===== config.mk =====
export PLATFORM = ihp-sg13g2
export DESIGN_NAME = s_wb_sched_flat
export DESIGN_NICKNAME = d
export VERILOG_FILES = /design/src/rtl/s_pkg.sv /design/src/rtl/s_wb_sched_if.sv /design/src/rtl/s_wb_slot_chain.sv /design/src/rtl/s_wb_sched.sv /design/src/flat_wrapper.sv
export SDC_FILE = /design/constraint.sdc
export NUM_CORES = 1
export LEC_CHECK = 0
export BUFFER_PORTS_ARGS = -buffer_cell sg13g2_buf_2
export CAP_MARGIN = 20
export CELL_PAD_IN_SITES_DETAIL_PLACEMENT = 2
export CELL_PAD_IN_SITES_GLOBAL_PLACEMENT = 2
export CORE_UTILIZATION = 30
export CTS_BUF_LIST = sg13g2_buf_8
export DETAILED_ROUTE_END_ITERATION = 7
export GPL_TIMING_DRIVEN = 0
export PLACE_DENSITY = 0.83
export SYNTH_ARGS = -nofsm -noshare
export SYNTH_HDL_FRONTEND = slang
export SYNTH_SLANG_ARGS = --single-unit

===== constraint.sdc =====
create_clock -name clk -period 1.65 [get_ports clk]
set_clock_uncertainty 0.15 [all_clocks]
set_input_delay 0 -clock clk [delete_from_list [all_inputs] [get_ports clk]]
set_output_delay 0 -clock clk [all_outputs]
set_load 0.03 [all_outputs]

===== src/rtl/s_pkg.sv =====
// +---------------------------------------------------------------------------+
// | s_pkg : shared types and constants for the scalar write-back scheduler    |
// | Rev 1.0 - initial release                                                 |
// +---------------------------------------------------------------------------+
`default_nettype none

package s_pkg;

  localparam int S_WIDTH   = 64;
  localparam int S_NREG    = 8;
  localparam int S_LOGNREG = 3;
  localparam int S_LOGLAT  = 4;
  localparam int S_MAXLAT  = (1 << S_LOGLAT) - 1;

  typedef struct packed {
    logic                 valid;
    logic [S_LOGNREG-1:0] dest;
  } s_wb_slot_t;

  function automatic logic [S_NREG-1:0] s_onehot(input logic [S_LOGNREG-1:0] idx);
    s_onehot      = '0;
    s_onehot[idx] = 1'b1;
  endfunction

endpackage

`default_nettype wire


===== src/rtl/s_wb_sched_if.sv =====
// +---------------------------------------------------------------------------+
// | s_wb_sched_if : issue, result and register-file write port bundle         |
// | Rev 1.0 - initial release                                                 |
// +---------------------------------------------------------------------------+
`default_nettype none

interface s_wb_sched_if #(
  parameter int WIDTH = s_pkg::S_WIDTH
) ();

  logic                          i_issue_valid;
  logic [s_pkg::S_LOGNREG-1:0]   i_issue_dest;
  logic [s_pkg::S_LOGNREG-1:0]   i_issue_j;
  logic [s_pkg::S_LOGNREG-1:0]   i_issue_k;
  logic                          i_issue_juse;
  logic                          i_issue_kuse;
  logic [s_pkg::S_LOGLAT-1:0]    i_issue_lat;
  logic                          o_issue_ready;
  logic                          i_res_valid;
  logic [WIDTH-1:0]              i_res_data;
  logic                          o_wr_en;
  logic [s_pkg::S_LOGNREG-1:0]   o_wr_addr;
  logic [WIDTH-1:0]              o_wr_data;
  logic [s_pkg::S_NREG-1:0]      o_resv;
  logic                          o_busy;
  logic                          o_err;

  modport master (
    output i_issue_valid, i_issue_dest, i_issue_j, i_issue_k,
           i_issue_juse, i_issue_kuse, i_issue_lat, i_res_valid, i_res_data,
    input  o_issue_ready, o_wr_en, o_wr_addr, o_wr_data, o_resv, o_busy, o_err
  );

  modport slave (
    input  i_issue_valid, i_issue_dest, i_issue_j, i_issue_k,
           i_issue_juse, i_issue_kuse, i_issue_lat, i_res_valid, i_res_data,
    output o_issue_ready, o_wr_en, o_wr_addr, o_wr_data, o_resv, o_busy, o_err
  );

endinterface

`default_nettype wire


===== src/rtl/s_wb_slot_chain.sv =====
// +---------------------------------------------------------------------------+
// | s_wb_slot_chain : shifting write-back slot array, head = slot due now     |
// | Rev 1.0 - initial release                                                 |
// +---------------------------------------------------------------------------+
`default_nettype none

module s_wb_slot_chain
  import s_pkg::*;
(
  input  logic                 clk,
  input  logic                 rst,
  input  logic                 ins_en,
  input  logic [S_LOGLAT-1:0]  ins_lat,
  input  logic [S_LOGNREG-1:0] ins_dest,
  input  logic [S_LOGLAT-1:0]  q_lat,
  output logic                 q_occ,
  output s_wb_slot_t           head,
  output logic                 any_valid
);

  s_wb_slot_t slot_q [S_MAXLAT];
  s_wb_slot_t slot_d [S_MAXLAT];

  // Shift first, then insert; the insert index never collides with a shifted
  // entry because issue is held off while slot[L] is occupied.
  always_comb begin
    for (int p = 0; p < S_MAXLAT - 1; p++) begin
      slot_d[p] = slot_q[p+1];
    end
    slot_d[S_MAXLAT-1] = '0;
    if (ins_en) begin
      slot_d[ins_lat - 4'd1] = '{valid: 1'b1, dest: ins_dest};
    end
  end

  always_ff @(posedge clk) begin
    if (!rst) begin
      for (int p = 0; p < S_MAXLAT; p++) begin
        slot_q[p] <= '0;
      end
    end else begin
      for (int p = 0; p < S_MAXLAT; p++) begin
        slot_q[p] <= slot_d[p];
      end
    end
  end

  always_comb begin
    q_occ = 1'b0;
    if (int'(q_lat) < S_MAXLAT) begin
      q_occ = slot_q[q_lat].valid;
    end
  end

  always_comb begin
    any_valid = 1'b0;
    for (int p = 0; p < S_MAXLAT; p++) begin
      any_valid = any_valid | slot_q[p].valid;
    end
  end

  assign head = slot_q[0];

endmodule

`default_nettype wire


===== src/rtl/s_wb_sched.sv =====
// +---------------------------------------------------------------------------+
// | s_wb_sched : scalar write-back scheduler and S-register reservation unit  |
// | Option macro S_WB_BYPASS_EN : dependents may issue in the write cycle     |
// | Rev 1.0 - initial release                                                 |
// +---------------------------------------------------------------------------+
`default_nettype none

module s_wb_sched
  import s_pkg::*;
(
  input  logic         clk,
  input  logic         rst,
  s_wb_sched_if.slave  bus
);

  s_wb_slot_t        head;
  logic              occ;
  logic              any_valid;
  logic              issue_ready;
  logic              accept;
  logic [S_NREG-1:0] head_mask;
  logic [S_NREG-1:0] set_mask;
  logic [S_NREG-1:0] haz_resv;
  logic [S_NREG-1:0] resv_q, resv_d;
  logic              err_q, err_d;

  s_wb_slot_chain u_chain (
    .clk       (clk),
    .rst       (rst),
    .ins_en    (accept),
    .ins_lat   (bus.i_issue_lat),
    .ins_dest  (bus.i_issue_dest),
    .q_lat     (bus.i_issue_lat),
    .q_occ     (occ),
    .head      (head),
    .any_valid (any_valid)
  );

  assign head_mask = head.valid ? s_onehot(head.dest) : '0;

`ifdef S_WB_BYPASS_EN
  // The register file writes through, so the retiring register is readable now.
  assign haz_resv = resv_q & ~head_mask;
`else
  assign haz_resv = resv_q;
`endif

  always_comb begin
    issue_ready = rst
               && (bus.i_issue_lat != '0)
               && !haz_resv[bus.i_issue_dest]
               && !(bus.i_issue_juse && haz_resv[bus.i_issue_j])
               && !(bus.i_issue_kuse && haz_resv[bus.i_issue_k])
               && !occ;
    accept   = bus.i_issue_valid && issue_ready;
    set_mask = accept ? s_onehot(bus.i_issue_dest) : '0;
    // Clear applies before set so a same-edge reissue to the retiring dest holds.
    resv_d   = (resv_q & ~head_mask) | set_mask;
    err_d    = err_q | (head.valid != bus.i_res_valid);
  end

  always_ff @(posedge clk) begin
    if (!rst) begin
      resv_q <= '0;
      err_q  <= 1'b0;
    end else begin
      resv_q <= resv_d;
      err_q  <= err_d;
    end
  end

  assign bus.o_issue_ready = issue_ready;
  assign bus.o_wr_en       = rst && head.valid && bus.i_res_valid;
  assign bus.o_wr_addr     = rst ? head.dest : '0;
  assign bus.o_wr_data     = bus.i_res_data;
  assign bus.o_resv        = resv_q;
  assign bus.o_busy        = any_valid;
  assign bus.o_err         = err_q;

endmodule

`default_nettype wire

===== src/flat_wrapper.sv =====
// flat-port wrapper written by rule: the top's interface ports become plain ports
module s_wb_sched_flat import s_pkg::*;
  (clk, rst, bus_i_issue_valid, bus_i_issue_dest, bus_i_issue_j, bus_i_issue_k, bus_i_issue_juse, bus_i_issue_kuse, bus_i_issue_lat, bus_i_res_valid, bus_i_res_data, bus_o_issue_ready, bus_o_wr_en, bus_o_wr_addr, bus_o_wr_data, bus_o_resv, bus_o_busy, bus_o_err);
  s_wb_sched_if bus_i ();
  input  logic clk;
  input  logic rst;
  input wire logic [$bits(bus_i.i_issue_valid)-1:0] bus_i_issue_valid;
  input wire logic [$bits(bus_i.i_issue_dest)-1:0] bus_i_issue_dest;
  input wire logic [$bits(bus_i.i_issue_j)-1:0] bus_i_issue_j;
  input wire logic [$bits(bus_i.i_issue_k)-1:0] bus_i_issue_k;
  input wire logic [$bits(bus_i.i_issue_juse)-1:0] bus_i_issue_juse;
  input wire logic [$bits(bus_i.i_issue_kuse)-1:0] bus_i_issue_kuse;
  input wire logic [$bits(bus_i.i_issue_lat)-1:0] bus_i_issue_lat;
  input wire logic [$bits(bus_i.i_res_valid)-1:0] bus_i_res_valid;
  input wire logic [$bits(bus_i.i_res_data)-1:0] bus_i_res_data;
  output wire logic [$bits(bus_i.o_issue_ready)-1:0] bus_o_issue_ready;
  output wire logic [$bits(bus_i.o_wr_en)-1:0] bus_o_wr_en;
  output wire logic [$bits(bus_i.o_wr_addr)-1:0] bus_o_wr_addr;
  output wire logic [$bits(bus_i.o_wr_data)-1:0] bus_o_wr_data;
  output wire logic [$bits(bus_i.o_resv)-1:0] bus_o_resv;
  output wire logic [$bits(bus_i.o_busy)-1:0] bus_o_busy;
  output wire logic [$bits(bus_i.o_err)-1:0] bus_o_err;
  assign bus_i.i_issue_valid = bus_i_issue_valid;
  assign bus_i.i_issue_dest = bus_i_issue_dest;
  assign bus_i.i_issue_j = bus_i_issue_j;
  assign bus_i.i_issue_k = bus_i_issue_k;
  assign bus_i.i_issue_juse = bus_i_issue_juse;
  assign bus_i.i_issue_kuse = bus_i_issue_kuse;
  assign bus_i.i_issue_lat = bus_i_issue_lat;
  assign bus_i.i_res_valid = bus_i_res_valid;
  assign bus_i.i_res_data = bus_i_res_data;
  assign bus_o_issue_ready = bus_i.o_issue_ready;
  assign bus_o_wr_en = bus_i.o_wr_en;
  assign bus_o_wr_addr = bus_i.o_wr_addr;
  assign bus_o_wr_data = bus_i.o_wr_data;
  assign bus_o_resv = bus_i.o_resv;
  assign bus_o_busy = bus_i.o_busy;
  assign bus_o_err = bus_i.o_err;
  s_wb_sched u_core (.clk(clk), .rst(rst), .bus(bus_i));
endmodule

# Word level (Yosys, flattened, before mapping)
# Memory sizes are Yosys's and may differ from the RTL's.
# Cells that the tools add are included.
totals:
  ff_bits: 9
  ram_bits: 60
  wordCells: 101
  n_memories: 1
  in_bits: 83
mem_list:
  columns: ["memory", "depth", "word_bits", "read_ports", "rd_clocked_by_memory_dff", "wr", "line", "rtl"]
  rows:
  - ["u_core.u_chain.slot_q", 15, 4, 16, 0, 15, "s_wb_slot_chain.sv:21", "s_wb_slot_t slot_q [S_MAXLAT];"]
classes:
  n_addsub: 1
  bitwise_logic: 34
  magnitude_cmp: 9
  n_reduce_logical: 18
  n_eq_ne: 1
  muxes: 35
ops:
  columns: ["op", "count"]
  rows:
  - ["$mux W4", 16]
  - ["$bwmux W60", 1]
  - ["$mux W60", 1]
  - ["$or A1 B1 Y1", 30]
  - ["$demux W4 S4", 1]
  - ["$lt A3 B4 Y1 const B", 4]
  - ["$mux W8", 2]
  - ["$logic_and A1 B1 Y1", 13]
  - ["$bmux W1 S3", 3]
  - ["$and A8 B8 Y8", 1]
  - ["$mux W1", 8]
  - ["$not A8 Y8", 1]
  - ["$or A8 B8 Y8", 1]
  - ["$demux W1 S3", 2]
  - ["$ge A3 B1 Y1 const B", 2]
  - ["$ge A5 B5 Y1 const B", 1]
  - ["$lt A5 B1 Y1 const B", 1]
  - ["$not A4 Y5", 1]
  - ["$logic_not A1 Y1", 4]
  - ["$lt A4 B4 Y1 const B", 1]
  - ["$reduce_bool A4 Y1", 1]
  - ["$sub A4 B1 Y4 const B", 1]
  - ["$mux W3", 1]
  - ["$ne A1 B1 Y1", 1]

# Depth between registers and ports, before layout
# Gate-level depths: netlist of run 1.
logic_depth:
  word_depth: 14
  ltp_mapped: 9

# Modules after synthesis
# From an unflattened synthesis of run 1, not the netlist that was laid out.
hier_totals:
  cells_unflattened: 427
  hier_area_um2: 6773.2
by_module_without_submodules:
  columns: ["mod", "cells_per_inst", "area_per_inst_um2", "instances"]
  rows:
  - ["s_wb_slot_chain", 268, 4915.2, 1]
  - ["s_wb_sched", 159, 1857.9, 1]

# Worst setup path after synthesis of run 1
# No wires, ideal clock.
synth_path:
  path_kind: "reg2reg"
  from: "register u_core.resv_q[6], in the netlist u_core.bus.o_resv[6]"
  to: "memory u_core.u_chain.slot_q[14][0] (netlist bit)"
  arrival_time_ns: 1.311
  t_required_ns: 1.383
  synth_period_minus_slack_ns: 1.578
  path_buffers: 1
  setup_time_ns: 0.117
  path_slack_ns: 0.072
  path_stages_with_launch: 8
  path_cell_list: "dfrbpq_1 > mux4_1 > a22oi_1 > and2_1 > and3_1 > buf_1 > and4_1 > and2_1"
synth_rtl:
  columns: ["item", "line", "rtl"]
  rows:
  - ["from (decl)", "s_wb_sched.sv:24", "logic [S_NREG-1:0] resv_q, resv_d;"]
  - ["from (signal assigned)", "s_wb_sched.sv:67", "resv_q <= resv_d;"]
  - ["to (decl)", "s_wb_slot_chain.sv:21", null]

==> impl_metrics.json, run 1 <==
{
  "start_util": 0.308,
  "crit_path_cell_trace": "buf_2 -> mux4_1 -> a22oi_1 -> buf_2 -> nand3_1 -> buf_4 -> buf_8 -> buf_16 -> o21ai_1 -> a21oi_2",
  "drt-vias-per-instance": 6.24,
  "ys_seq_elements": 69,
  "insertion_delay_ns": 0.23,
  "powerDensity_nw_per_um2": 398,
  "cp_data_arrival_time_ns": 1.87,
  "numCtsBuffers": 17,
  "io_buffers": 96,
  "diodes": 0,
  "p_int_w": 0.00329,
  "syn_area_um2": 7200,
  "layout_setup_ws_ns": -0.265,
  "vdd_drop_max_mv": 17.7,
  "cts_tree": "done",
  "nWellTaps": 0,
  "p_comb_frac": 0.137,
  "crit_top_cell": "buf_2",
  "path_class": "register to register",
  "grt_max_degree": 17,
  "tns_ns": -11.11,
  "swShare": 0.218,
  "slew_viol_final": 0,
  "drt_iter0_markers": 514,
  "startpoint_type": "register",
  "numClockSinks": 69,
  "critPathMaxFanout": 8,
  "maxCapViolCount": 0,
  "final_layout_size_suffix_gt1_frac": 0.264,
  "clk_pin_slew_ns": 0.03,
  "die_area_um2": 36100,
  "critical_path_buf_inv_count": 5,
  "grt_pass1_wl_mm": 36.7,
  "slowest_stage": "mux4_1",
  "grt.overflow.total": 0,
  "synth-seq-area-share": 0.470,
  "max_freq_ghz": 0.522,
  "drc": 0,
  "p_seq_frac": 0.544,
  "syn_avg_cell_area_um2": 15.7,
  "maxSlewHeadroom": 0.877,
  "fillers": 1561,
  "grt.total_usage": 0.0920,
  "die_w_um": 190,
  "final_common_cell": "buf_1",
  "core_um2": 23400,
  "area_delta_synth_final_pct": 47.2,
  "critPathCaptureType": "register",
  "synth.distinct_cells": 31,
  "period_share": 1.16,
  "boundaryPins": 162,
  "power_switching_w": 0.000920,
  "ys_warn_count": 2,
  "setup_viol": 69,
  "ctsLongestPathBuffers": 2,
  "synthCells": 457,
  "final_antenna_net_count": 0,
  "place.gp.congestion": 0.589,
  "outcome": "finished with violations",
  "die_y_um": 190,
  "nNetsFinal": 835,
  "hpwl_mm": 17.9,
  "p_leak_nw": 851,
  "ctsRootBufferMaster": "buf_8",
  "dr.pass1.iters": 4,
  "grt_antenna_before_repair": 0,
  "critPathMaxStageDelay_ns": 0.24,
  "core.rowCount": 40,
  "finalHoldViolations": 0,
  "worstMarginPinSlew_ns": 0.308,
  "clkPwrFrac": 0.319,
  "p_total_w": 0.00422,
  "ctsHtreeMaxLevel": 4,
  "fin_crit_ns": 1.91,
  "grt_pass1_vias": 4327,
  "final_cell_mix": "136 x buf_1, 117 x buf_2, 69 x tiehi",
  "rsz0062_at_grt": "true",
  "via_count": 4750,
  "drt-total-wl_mm": 30.6,
  "required_ns": 1.60,
  "worstHoldPathType": "input pin to output pin",
  "critPathTopFamily": "buffers and inverters",
  "violations": "max-fanout violations, negative setup slack",
  "drt-wirelength-per-cell_um": 40.2,
  "fanout_violations": 1
}
==> through the flow <==
stage,instance area (um^2),cells,hold slack (ns),setup slack [ns],util
finish,10600,761,0.00343,-0.265,0.453
global placement,8560,621,0.00489,-0.218,0.366
floorplan,7690,525,-0.0355,0.0718,-
global route,10600,761,0.00857,-0.360,0.453
CTS,9920,716,0.00121,-0.0794,0.425
detailed placement,8720,643,0.00569,-0.369,0.373
==> kinds of logic (layout without fill, tap and decap cells) <==
group	Yosys count	count (layout)	synth area share
simple gates	174	174	0.235
buf+inv	111	347	0.112
flops	69	69	0.470
compound gates	67	67	0.0860
mux	34	34	0.0941
other cells	1	69	0.00101
xor+xnor	1	1	0.00202
==> what timing repair did <==
action                                 CTS  global route
setup endpoints to repair               68            63
setup buffers                           29            48
gates resized for setup                 41            53
endpoints found under the hold margin   19             0
pin swaps                               18            47
hold buffers                            16             0
==> cells in the mapped netlist <==
cell      count  area share
a21oi_1      29       0.037
mux4_1        3       0.016
nand4_1      26       0.039
or2_1         1      0.0013
dfrbpq_1     69        0.47
nor2b_2       2      0.0035
buf_8         2      0.0066
nor4_1        6      0.0091
and4_1        4      0.0081
and4_2        1      0.0023
tiehi         1      0.0010
a22oi_1       3      0.0045
nand3b_1      3      0.0053
nor2_2        1      0.0015
o21ai_1      34       0.043
and2_1       43       0.054
nor3_1        1      0.0013
buf_1        87       0.088
a221oi_1      1      0.0020
mux2_1       31       0.078
nand2_1      15       0.015
nand2b_1      4      0.0050
nor4_2        1      0.0030
nor3_2        1      0.0023
nor2b_1       8       0.010
nand3_1      42       0.053
buf_2         3      0.0038
nor2_1        8      0.0081
inv_1        19       0.014
and3_1        7       0.012
xor2_1        1      0.0020
==> per-layer routing <==
metal   global-route usage  wire [um]  up-vias
Metal1                   -          -     2118
Metal2               0.246      16800     2395
Metal3               0.130      12000      235
Metal4             0.00507       1820        2
Metal5                   0         25        -
==> final cells by class <==
| type | count | area [um^2] | area share |
|---|---|---|---|
| plain buffers | 90 | 755 | 0.0713 |
| clock buffers | 17 | 401 | 0.0379 |
| clock inverters | 11 | 59.9 | 0.00565 |
| inverters | 19 | 116 | 0.0110 |
| multi-input cells | 276 | 3080 | 0.291 |
| flip-flops and latches | 69 | 3400 | 0.321 |
| tie cells | 69 | 501 | 0.0473 |
| repair buffers | 210 | 2280 | 0.215 |
==> sequential cells by signal, summed over array words and instances (netlist names) <==
name                   cells
u_core.bus.o_err           1
u_core.bus.o_resv          8
u_core.u_chain.slot_q     60
==> final timing paths <==
path                                             startpoint                           to  slack [ns]  cells past startpoint
worst max register to register         u_core.bus.o_resv[7]  u_core.u_chain.slot_q[6][2]       -0.26                     10
worst min-delay path                     bus_i_res_data[27]            bus_o_wr_data[27]       0.003                      2
worst max-delay path                   u_core.bus.o_resv[7]  u_core.u_chain.slot_q[6][2]       -0.26                     10
worst min register to register  u_core.u_chain.slot_q[4][1]  u_core.u_chain.slot_q[3][1]        0.16                      2
==> power groups by stage <==
stage	clock [W]	combinational [W]	sequential (W)
global placement	0	0.000391	0.00231
global route	0.00143	0.000607	0.00229
floorplan	0	0.000251	0.00232
finish	0.00134	0.000576	0.00229
CTS	0.00131	0.000472	0.00229
detailed placement	0	0.000414	0.00231
No activity file was read; power rests on OpenSTA's default activity.
==> inputs of run 2 (changes only) <==
==> constraint.sdc (replaced) <==
create_clock -name clk -period 1.65 [get_ports clk]
set_clock_uncertainty 0.15 [all_clocks]
set_input_delay 0.33 -clock clk [delete_from_list [all_inputs] [get_ports clk]]
set_output_delay 0.33 -clock clk [all_outputs]
set_load 0.03 [all_outputs]
==> run 2 against run 1 <==
The run still ends with max-fanout violations, negative setup slack unresolved. Sequential power hardly changed. Core utilization shrank 0.078 points. Cell count is 2.4% lower. Critical path depth is 3 higher. Largest power group unchanged. Via count fell by 7.9%.
==> impl_metrics.json, run 2 (synthesis results as in run 1) <==
{
  "slowest_stage": "and2_2",
  "drt-total-wl_mm": 27.8,
  "setup_viol": 68,
  "via_count": 4375,
  "area_delta_synth_final_pct": 46.9,
  "grt_pass1_vias": 4328,
  "drt_iter0_markers": 319,
  "top_register": "u_core.u_chain.slot_q",
  "die_y_um": 190,
  "grt.total_usage": 0.0902,
  "io_buffers": 96,
  "placed_cell_area_um2": 8800,
  "critPathCaptureType": "output pin",
  "place.gp.congestion": 0.582,
  "drt-vias-per-instance": 5.89,
  "violations": "max-fanout violations, negative setup slack",
  "p_total_w": 0.00420,
  "die_w_um": 190,
  "final_cell_mix": "126 x buf_1, 112 x buf_2, 69 x tiehi",
  "ctsHtreeMaxLevel": 4,
  "place_ws_ns": -0.995,
  "boundaryPins": 162,
  "grt-busiest-layer": "Metal2",
  "dr.pass1.iters": 4,
  "numCtsBuffers": 17,
  "start_util": 0.308,
  "powerDensity_nw_per_um2": 397,
  "required_ns": 1.17,
  "core_um2": 23400,
  "numClockSinks": 69,
  "grt_pass1_wl_mm": 35.8,
  "drt-wirelength-per-cell_um": 37.5,
  "metal3_usage": 0.131,
  "final_common_cell": "buf_1",
  "maxCapViolCount": 0,
  "maxSlewHeadroom": 0.872,
  "ctsRootBufferMaster": "buf_8",
  "grt.overflow.total": 0,
  "period_share": 1.29,
  "cp_data_arrival_time_ns": 1.65,
  "critPathMaxStageDelay_ns": 0.17,
  "nWellTaps": 0,
  "ctsLongestPathBuffers": 2,
  "nNetsFinal": 817,
  "die_area_um2": 36100,
  "cts_tree": "done",
  "finalHoldViolations": 0,
  "outcome": "finished with violations",
  "worstMarginPinSlew_ns": 0.320,
  "hpwl_mm": 18.0,
  "hold_buffers": 0,
  "startpoint_type": "input pin",
  "layout_setup_ws_ns": -0.478,
  "vdd_drop_max_mv": 4.35,
  "drc": 0,
  "grt_max_degree": 17,
  "grt_antenna_before_repair": 0,
  "path_class": "input pin to output pin",
  "diodes": 0,
  "worstHoldPathType": "register to register",
  "grt_use_metal4": 0.00519,
  "r2r_setup_slack_ns": -0.30,
  "final_antenna_net_count": 0,
  "critPathMaxFanout": 8,
  "crit_top_cell": "buf_16",
  "fanout_violations": 1,
  "rsz0062_at_grt": "true",
  "insertion_delay_ns": 0.24,
  "final_layout_size_suffix_gt1_frac": 0.277,
  "grtUsagemetal2": 0.237,
  "finalInstanceArea_um2": 10600,
  "fin_crit_ns": 2.13,
  "core.rowCount": 40,
  "max_freq_ghz": 0.470,
  "p_leak_nw": 851,
  "largest_register_ffs": 60,
  "crit_path_cell_trace": "buf_2 -> and2_2 -> buf_8 -> nand3b_1 -> and4_2 -> buf_8 -> buf_16 -> o21ai_1 -> nand3b_1 -> buf_4 -> buf_16 -> inv_8 -> buf_16",
  "slew_viol_final": 0,
  "clk_pin_slew_ns": 0.03
}
[run 2: changes by cell type in the layout (fill, tap and decap cells not counted), moves of 4 or more]
cell           change
buf_4              +4
dfrbpq_1           +5
buf_2              -5
buf_1             -10
dfrbpq_2           -5
buf_8              +5
dlygate4sd3_1     -16
buf_16             +4
[run 2: final cells by class]
type / count / area [um^2]
Buffer: 90 / 824
Clock buffer: 17 / 401
Clock inverter: 11 / 59.9
Fill cell: 1553 / 12800
Inverter: 19 / 116
Multi-Input combinational cell: 276 / 3100
Sequential cell: 69 / 3390
Tie cell: 69 / 501
Timing Repair Buffer: 192 / 2190
[run 2: power by group]
part           total [W]  internal (W)  switching (W)
clock network    0.00133      0.000770       0.000557
logic           0.000580      0.000252       0.000328
registers        0.00229       0.00228     0.00000868
total            0.00420       0.00331       0.000893
[run 2: per-stage QoR]
step / std cells / TNS, ns / util / hold WS (ns)
floorplan: 525 / -0.0821 / - / 0.121
global placement: 621 / -21.96 / 0.370 / 0.132
detailed placement: 643 / -37.12 / 0.376 / 0.134
CTS: 711 / -4.48 / 0.430 / 0.146
global route: 743 / -18.37 / 0.452 / 0.173
finish: 743 / -14.31 / 0.452 / 0.150
[run 2: final timing paths]
kind | endpoint | start | cells past startpoint
worst max register to register | u_core.u_chain.slot_q[0][2] | u_core.bus.o_resv[2] | 11
worst min register to register | u_core.u_chain.slot_q[4][2] | u_core.u_chain.slot_q[5][2] | 2
worst min-delay path | u_core.u_chain.slot_q[4][2] | u_core.u_chain.slot_q[5][2] | 2
worst max-delay path | bus_o_issue_ready | bus_i_issue_lat[3] | 13
[run 2: critical path, delay by kind of cell]
| family | cells | cell delay (ns) |
|---|---|---|
| buf+inv | 8 | 0.65 |
| simple gates | 4 | 0.63 |
| compound gates | 1 | 0.04 |
[run 2: what timing repair did]
action	4_1_cts	5_1_grt
gates resized for setup	64	47
setup buffers	42	37
setup endpoints to repair	74	72
pin swaps	29	41
[run 2: layer usage]
layer / vias to the layer above / wire length [um]
Metal5: - / 0
Metal4: 0 / 1450
Metal3: 138 / 11100
Metal2: 2153 / 15300
Metal1: 2084 / -
==> inputs of run 3 (changes only) <==
--- a/config.mk
+++ b/config.mk
@@ -9,11 +9,13 @@
 export CAP_MARGIN = 20
 export CELL_PAD_IN_SITES_DETAIL_PLACEMENT = 2
 export CELL_PAD_IN_SITES_GLOBAL_PLACEMENT = 2
+export CORE_MARGIN = 25
 export CORE_UTILIZATION = 30
 export CTS_BUF_LIST = sg13g2_buf_8
 export DETAILED_ROUTE_END_ITERATION = 7
 export GPL_TIMING_DRIVEN = 0
 export PLACE_DENSITY = 0.83
+export SKIP_CTS_REPAIR_TIMING = 1
 export SYNTH_ARGS = -nofsm -noshare
 export SYNTH_HDL_FRONTEND = slang
 export SYNTH_SLANG_ARGS = --single-unit
==> run 3 against run 2 <==
The flow still finishes with violations (max-fanout violations, negative setup slack). Wire length down 3.2%. Critical path depth down 1. Core utilization is 1.7 points lower. Final area down 4.0%. Flip-flop and latch count stayed put. Cell count is 3.1% lower. Largest cell class unchanged. Largest power group unchanged. Critical path type unchanged. Clock power down 3%. First-iteration DRC count down 22%. Combinational power decreased by 8.1%. Worst hold slack lost 0.010 ns. Count of clock-buffer cells in the layout did not move.
==> impl_metrics.json, run 3 (synthesis results as in run 1) <==
{
  "violations": "max-fanout violations, negative setup slack",
  "place_ws_ns": -1.01,
  "top_register": "u_core.u_chain.slot_q",
  "io_buffers": 96,
  "critPathMaxStageDelay_ns": 0.20,
  "area_delta_synth_final_pct": 41.0,
  "required_ns": 1.17,
  "diodes": 0,
  "crit_path_cell_trace": "buf_2 -> and2_2 -> nand3_1 -> and4_1 -> buf_8 -> buf_16 -> o21ai_1 -> nand3b_1 -> buf_4 -> buf_16 -> inv_8 -> buf_16",
  "nWellTaps": 0,
  "rr_endpoint": "u_core.u_chain.slot_q[6][2]",
  "outcome": "finished with violations",
  "drt-wirelength-per-cell_um": 37.4,
  "boundaryPins": 162,
  "grt.overflow.total": 0,
  "dr.pass1.iters": 4,
  "core.rowCount": 40,
  "startpoint_type": "input pin",
  "critPathMaxFanout": 8,
  "drt-total-wl_mm": 27.0,
  "grt_use_metal4": 0,
  "r2r_setup_slack_ns": -0.24,
  "layout_setup_ws_ns": -0.461,
  "fanout_violations": 1,
  "clkPwrFrac": 0.313,
  "grt_pass1_wl_mm": 33.3,
  "slew_viol_final": 0,
  "maxCapViolCount": 0,
  "p_comb_frac": 0.130,
  "grt.total_usage": 0.0731,
  "core_um2": 23300,
  "nNetsFinal": 794,
  "max_freq_ghz": 0.474,
  "grt-busiest-layer": "Metal2",
  "die_y_um": 205,
  "cp_data_arrival_time_ns": 1.63,
  "utilization": 0.436,
  "dp.cells": 643,
  "place.gp.congestion": 0.702,
  "worstHoldPathType": "register to register",
  "critical_path_buf_inv_count": 7,
  "cts_tree": "done",
  "finalHoldViolations": 0,
  "die_w_um": 205,
  "drt_iter0_markers": 249,
  "numCtsBuffers": 17,
  "insertion_delay_ns": 0.23,
  "critPathCaptureType": "output pin",
  "start_util": 0.309,
  "swShare": 0.204,
  "final_antenna_net_count": 0,
  "numClockSinks": 69,
  "final_cells": 720,
  "power_switching_w": 0.000840,
  "hold-path-cell-count": 2,
  "ctsRootBufferMaster": "buf_8",
  "p_int_w": 0.00327,
  "path_class": "input pin to output pin",
  "rsz0062_at_grt": "true",
  "final_cell_mix": "122 x buf_1, 101 x buf_2, 69 x tiehi",
  "slowest_stage": "and2_2",
  "grt_antenna_before_repair": 0,
  "rr_worst_depth": 10,
  "final_common_cell": "buf_1",
  "min-delay-start": "u_core.u_chain.slot_q[4][2]",
  "fin_crit_ns": 2.11,
  "die_area_um2": 42000,
  "ctsLongestPathBuffers": 2,
  "vdd_drop_max_mv": 6.91,
  "r2r-start": "u_core.bus.o_resv[3]",
  "powerDensity_nw_per_um2": 405,
  "tns_ns": -10.43,
  "setup_viol": 68,
  "critPathTopFamily": "simple AND/OR/NAND/NOR gates",
  "p_leak_nw": 864,
  "final_layout_size_suffix_gt1_frac": 0.251,
  "grt_pass1_vias": 4021,
  "hpwl_mm": 19.6,
  "via_count": 4193,
  "p_seq_frac": 0.557,
  "p_total_w": 0.00412,
  "crit_top_cell": "buf_16",
  "worstMarginPinSlew_ns": 0.311,
  "grt_max_degree": 17,
  "maxSlewHeadroom": 0.876,
  "drc": 0,
  "largest_register_ffs": 60,
  "drt-vias-per-instance": 5.82,
  "hold-path-endpoint": "u_core.u_chain.slot_q[3][2]",
  "clk_pin_slew_ns": 0.03,
  "metal3_usage": 0.116,
  "grtUsagemetal2": 0.183,
  "ctsHtreeMaxLevel": 4,
  "period_share": 1.28
}
==> run 3: cell count changes in the layout (fill, tap and decap cells not counted) <==
| cell | change |
|---|---|
| buf_1 | -4 |
| buf_16 | -2 |
| nor4_1 | +1 |
| a21oi_2 | -4 |
| buf_8 | -9 |
| buf_4 | +3 |
| and4_1 | +1 |
| a21oi_1 | +4 |
| and4_2 | -1 |
| buf_2 | -11 |
| nor4_2 | -1 |
==> run 3: worst register-to-register path, stage by stage, from the launching register on <==
cell and delay (ns):
dfrbpq_2 0.21, mux2_1 0.13, a22oi_1 0.15, and4_1 0.24
buf_8 0.10, buf_16 0.07, buf_1 0.18, nand4_1 0.21
buf_4 0.14, o21ai_1 0.10, a21oi_1 0.09
==> run 3: stage by stage <==
stage	hold WS [ns]	area, um^2
finish	0.139	10100
floorplan	0.121	7770
global route	0.154	10100
global placement	0.131	8640
detailed placement	0.134	8800
CTS	0.144	9260
==> run 3: worst max-delay path by stage <==
stage	from	to	cells after the start
floorplan	bus_i_issue_dest[0]	bus_o_issue_ready	9
global placement	bus_i_issue_lat[1]	u_core.u_chain.slot_q[9][0]	8
detailed placement	bus_i_issue_lat[1]	bus_o_issue_ready	14
CTS	bus_i_issue_lat[1]	bus_o_issue_ready	14
global route	u_core.bus.o_resv[7]	bus_o_issue_ready	11
finish	bus_i_issue_lat[3]	bus_o_issue_ready	12
==> run 3: cell type report <==
cell class	count	area (um^2)
Fill cell	1579	13100
Sequential cell	69	3390
Multi-Input combinational cell	276	3060
Timing Repair Buffer	169	1790
Buffer	90	827
Tie cell	69	501
Clock buffer	17	401
Inverter	19	116
Clock inverter	11	59.9
==> run 3: layer usage <==
layer   vias up  wire length, um
Metal1     2035                -
Metal3      140            11400
Metal2     2016            14400
Metal4        2             1030
Metal5        -               32
==> run 3: power groups by stage <==
stage | Sequential (W) | Clock, W | Combinational, W
after floorplan | 0.00232 | 0 | 0.000262
after global placement | 0.00231 | 0 | 0.000408
after detailed placement | 0.00231 | 0 | 0.000432
after CTS | 0.00229 | 0.00129 | 0.000434
after global routing | 0.00229 | 0.00137 | 0.000571
final | 0.00229 | 0.00129 | 0.000533
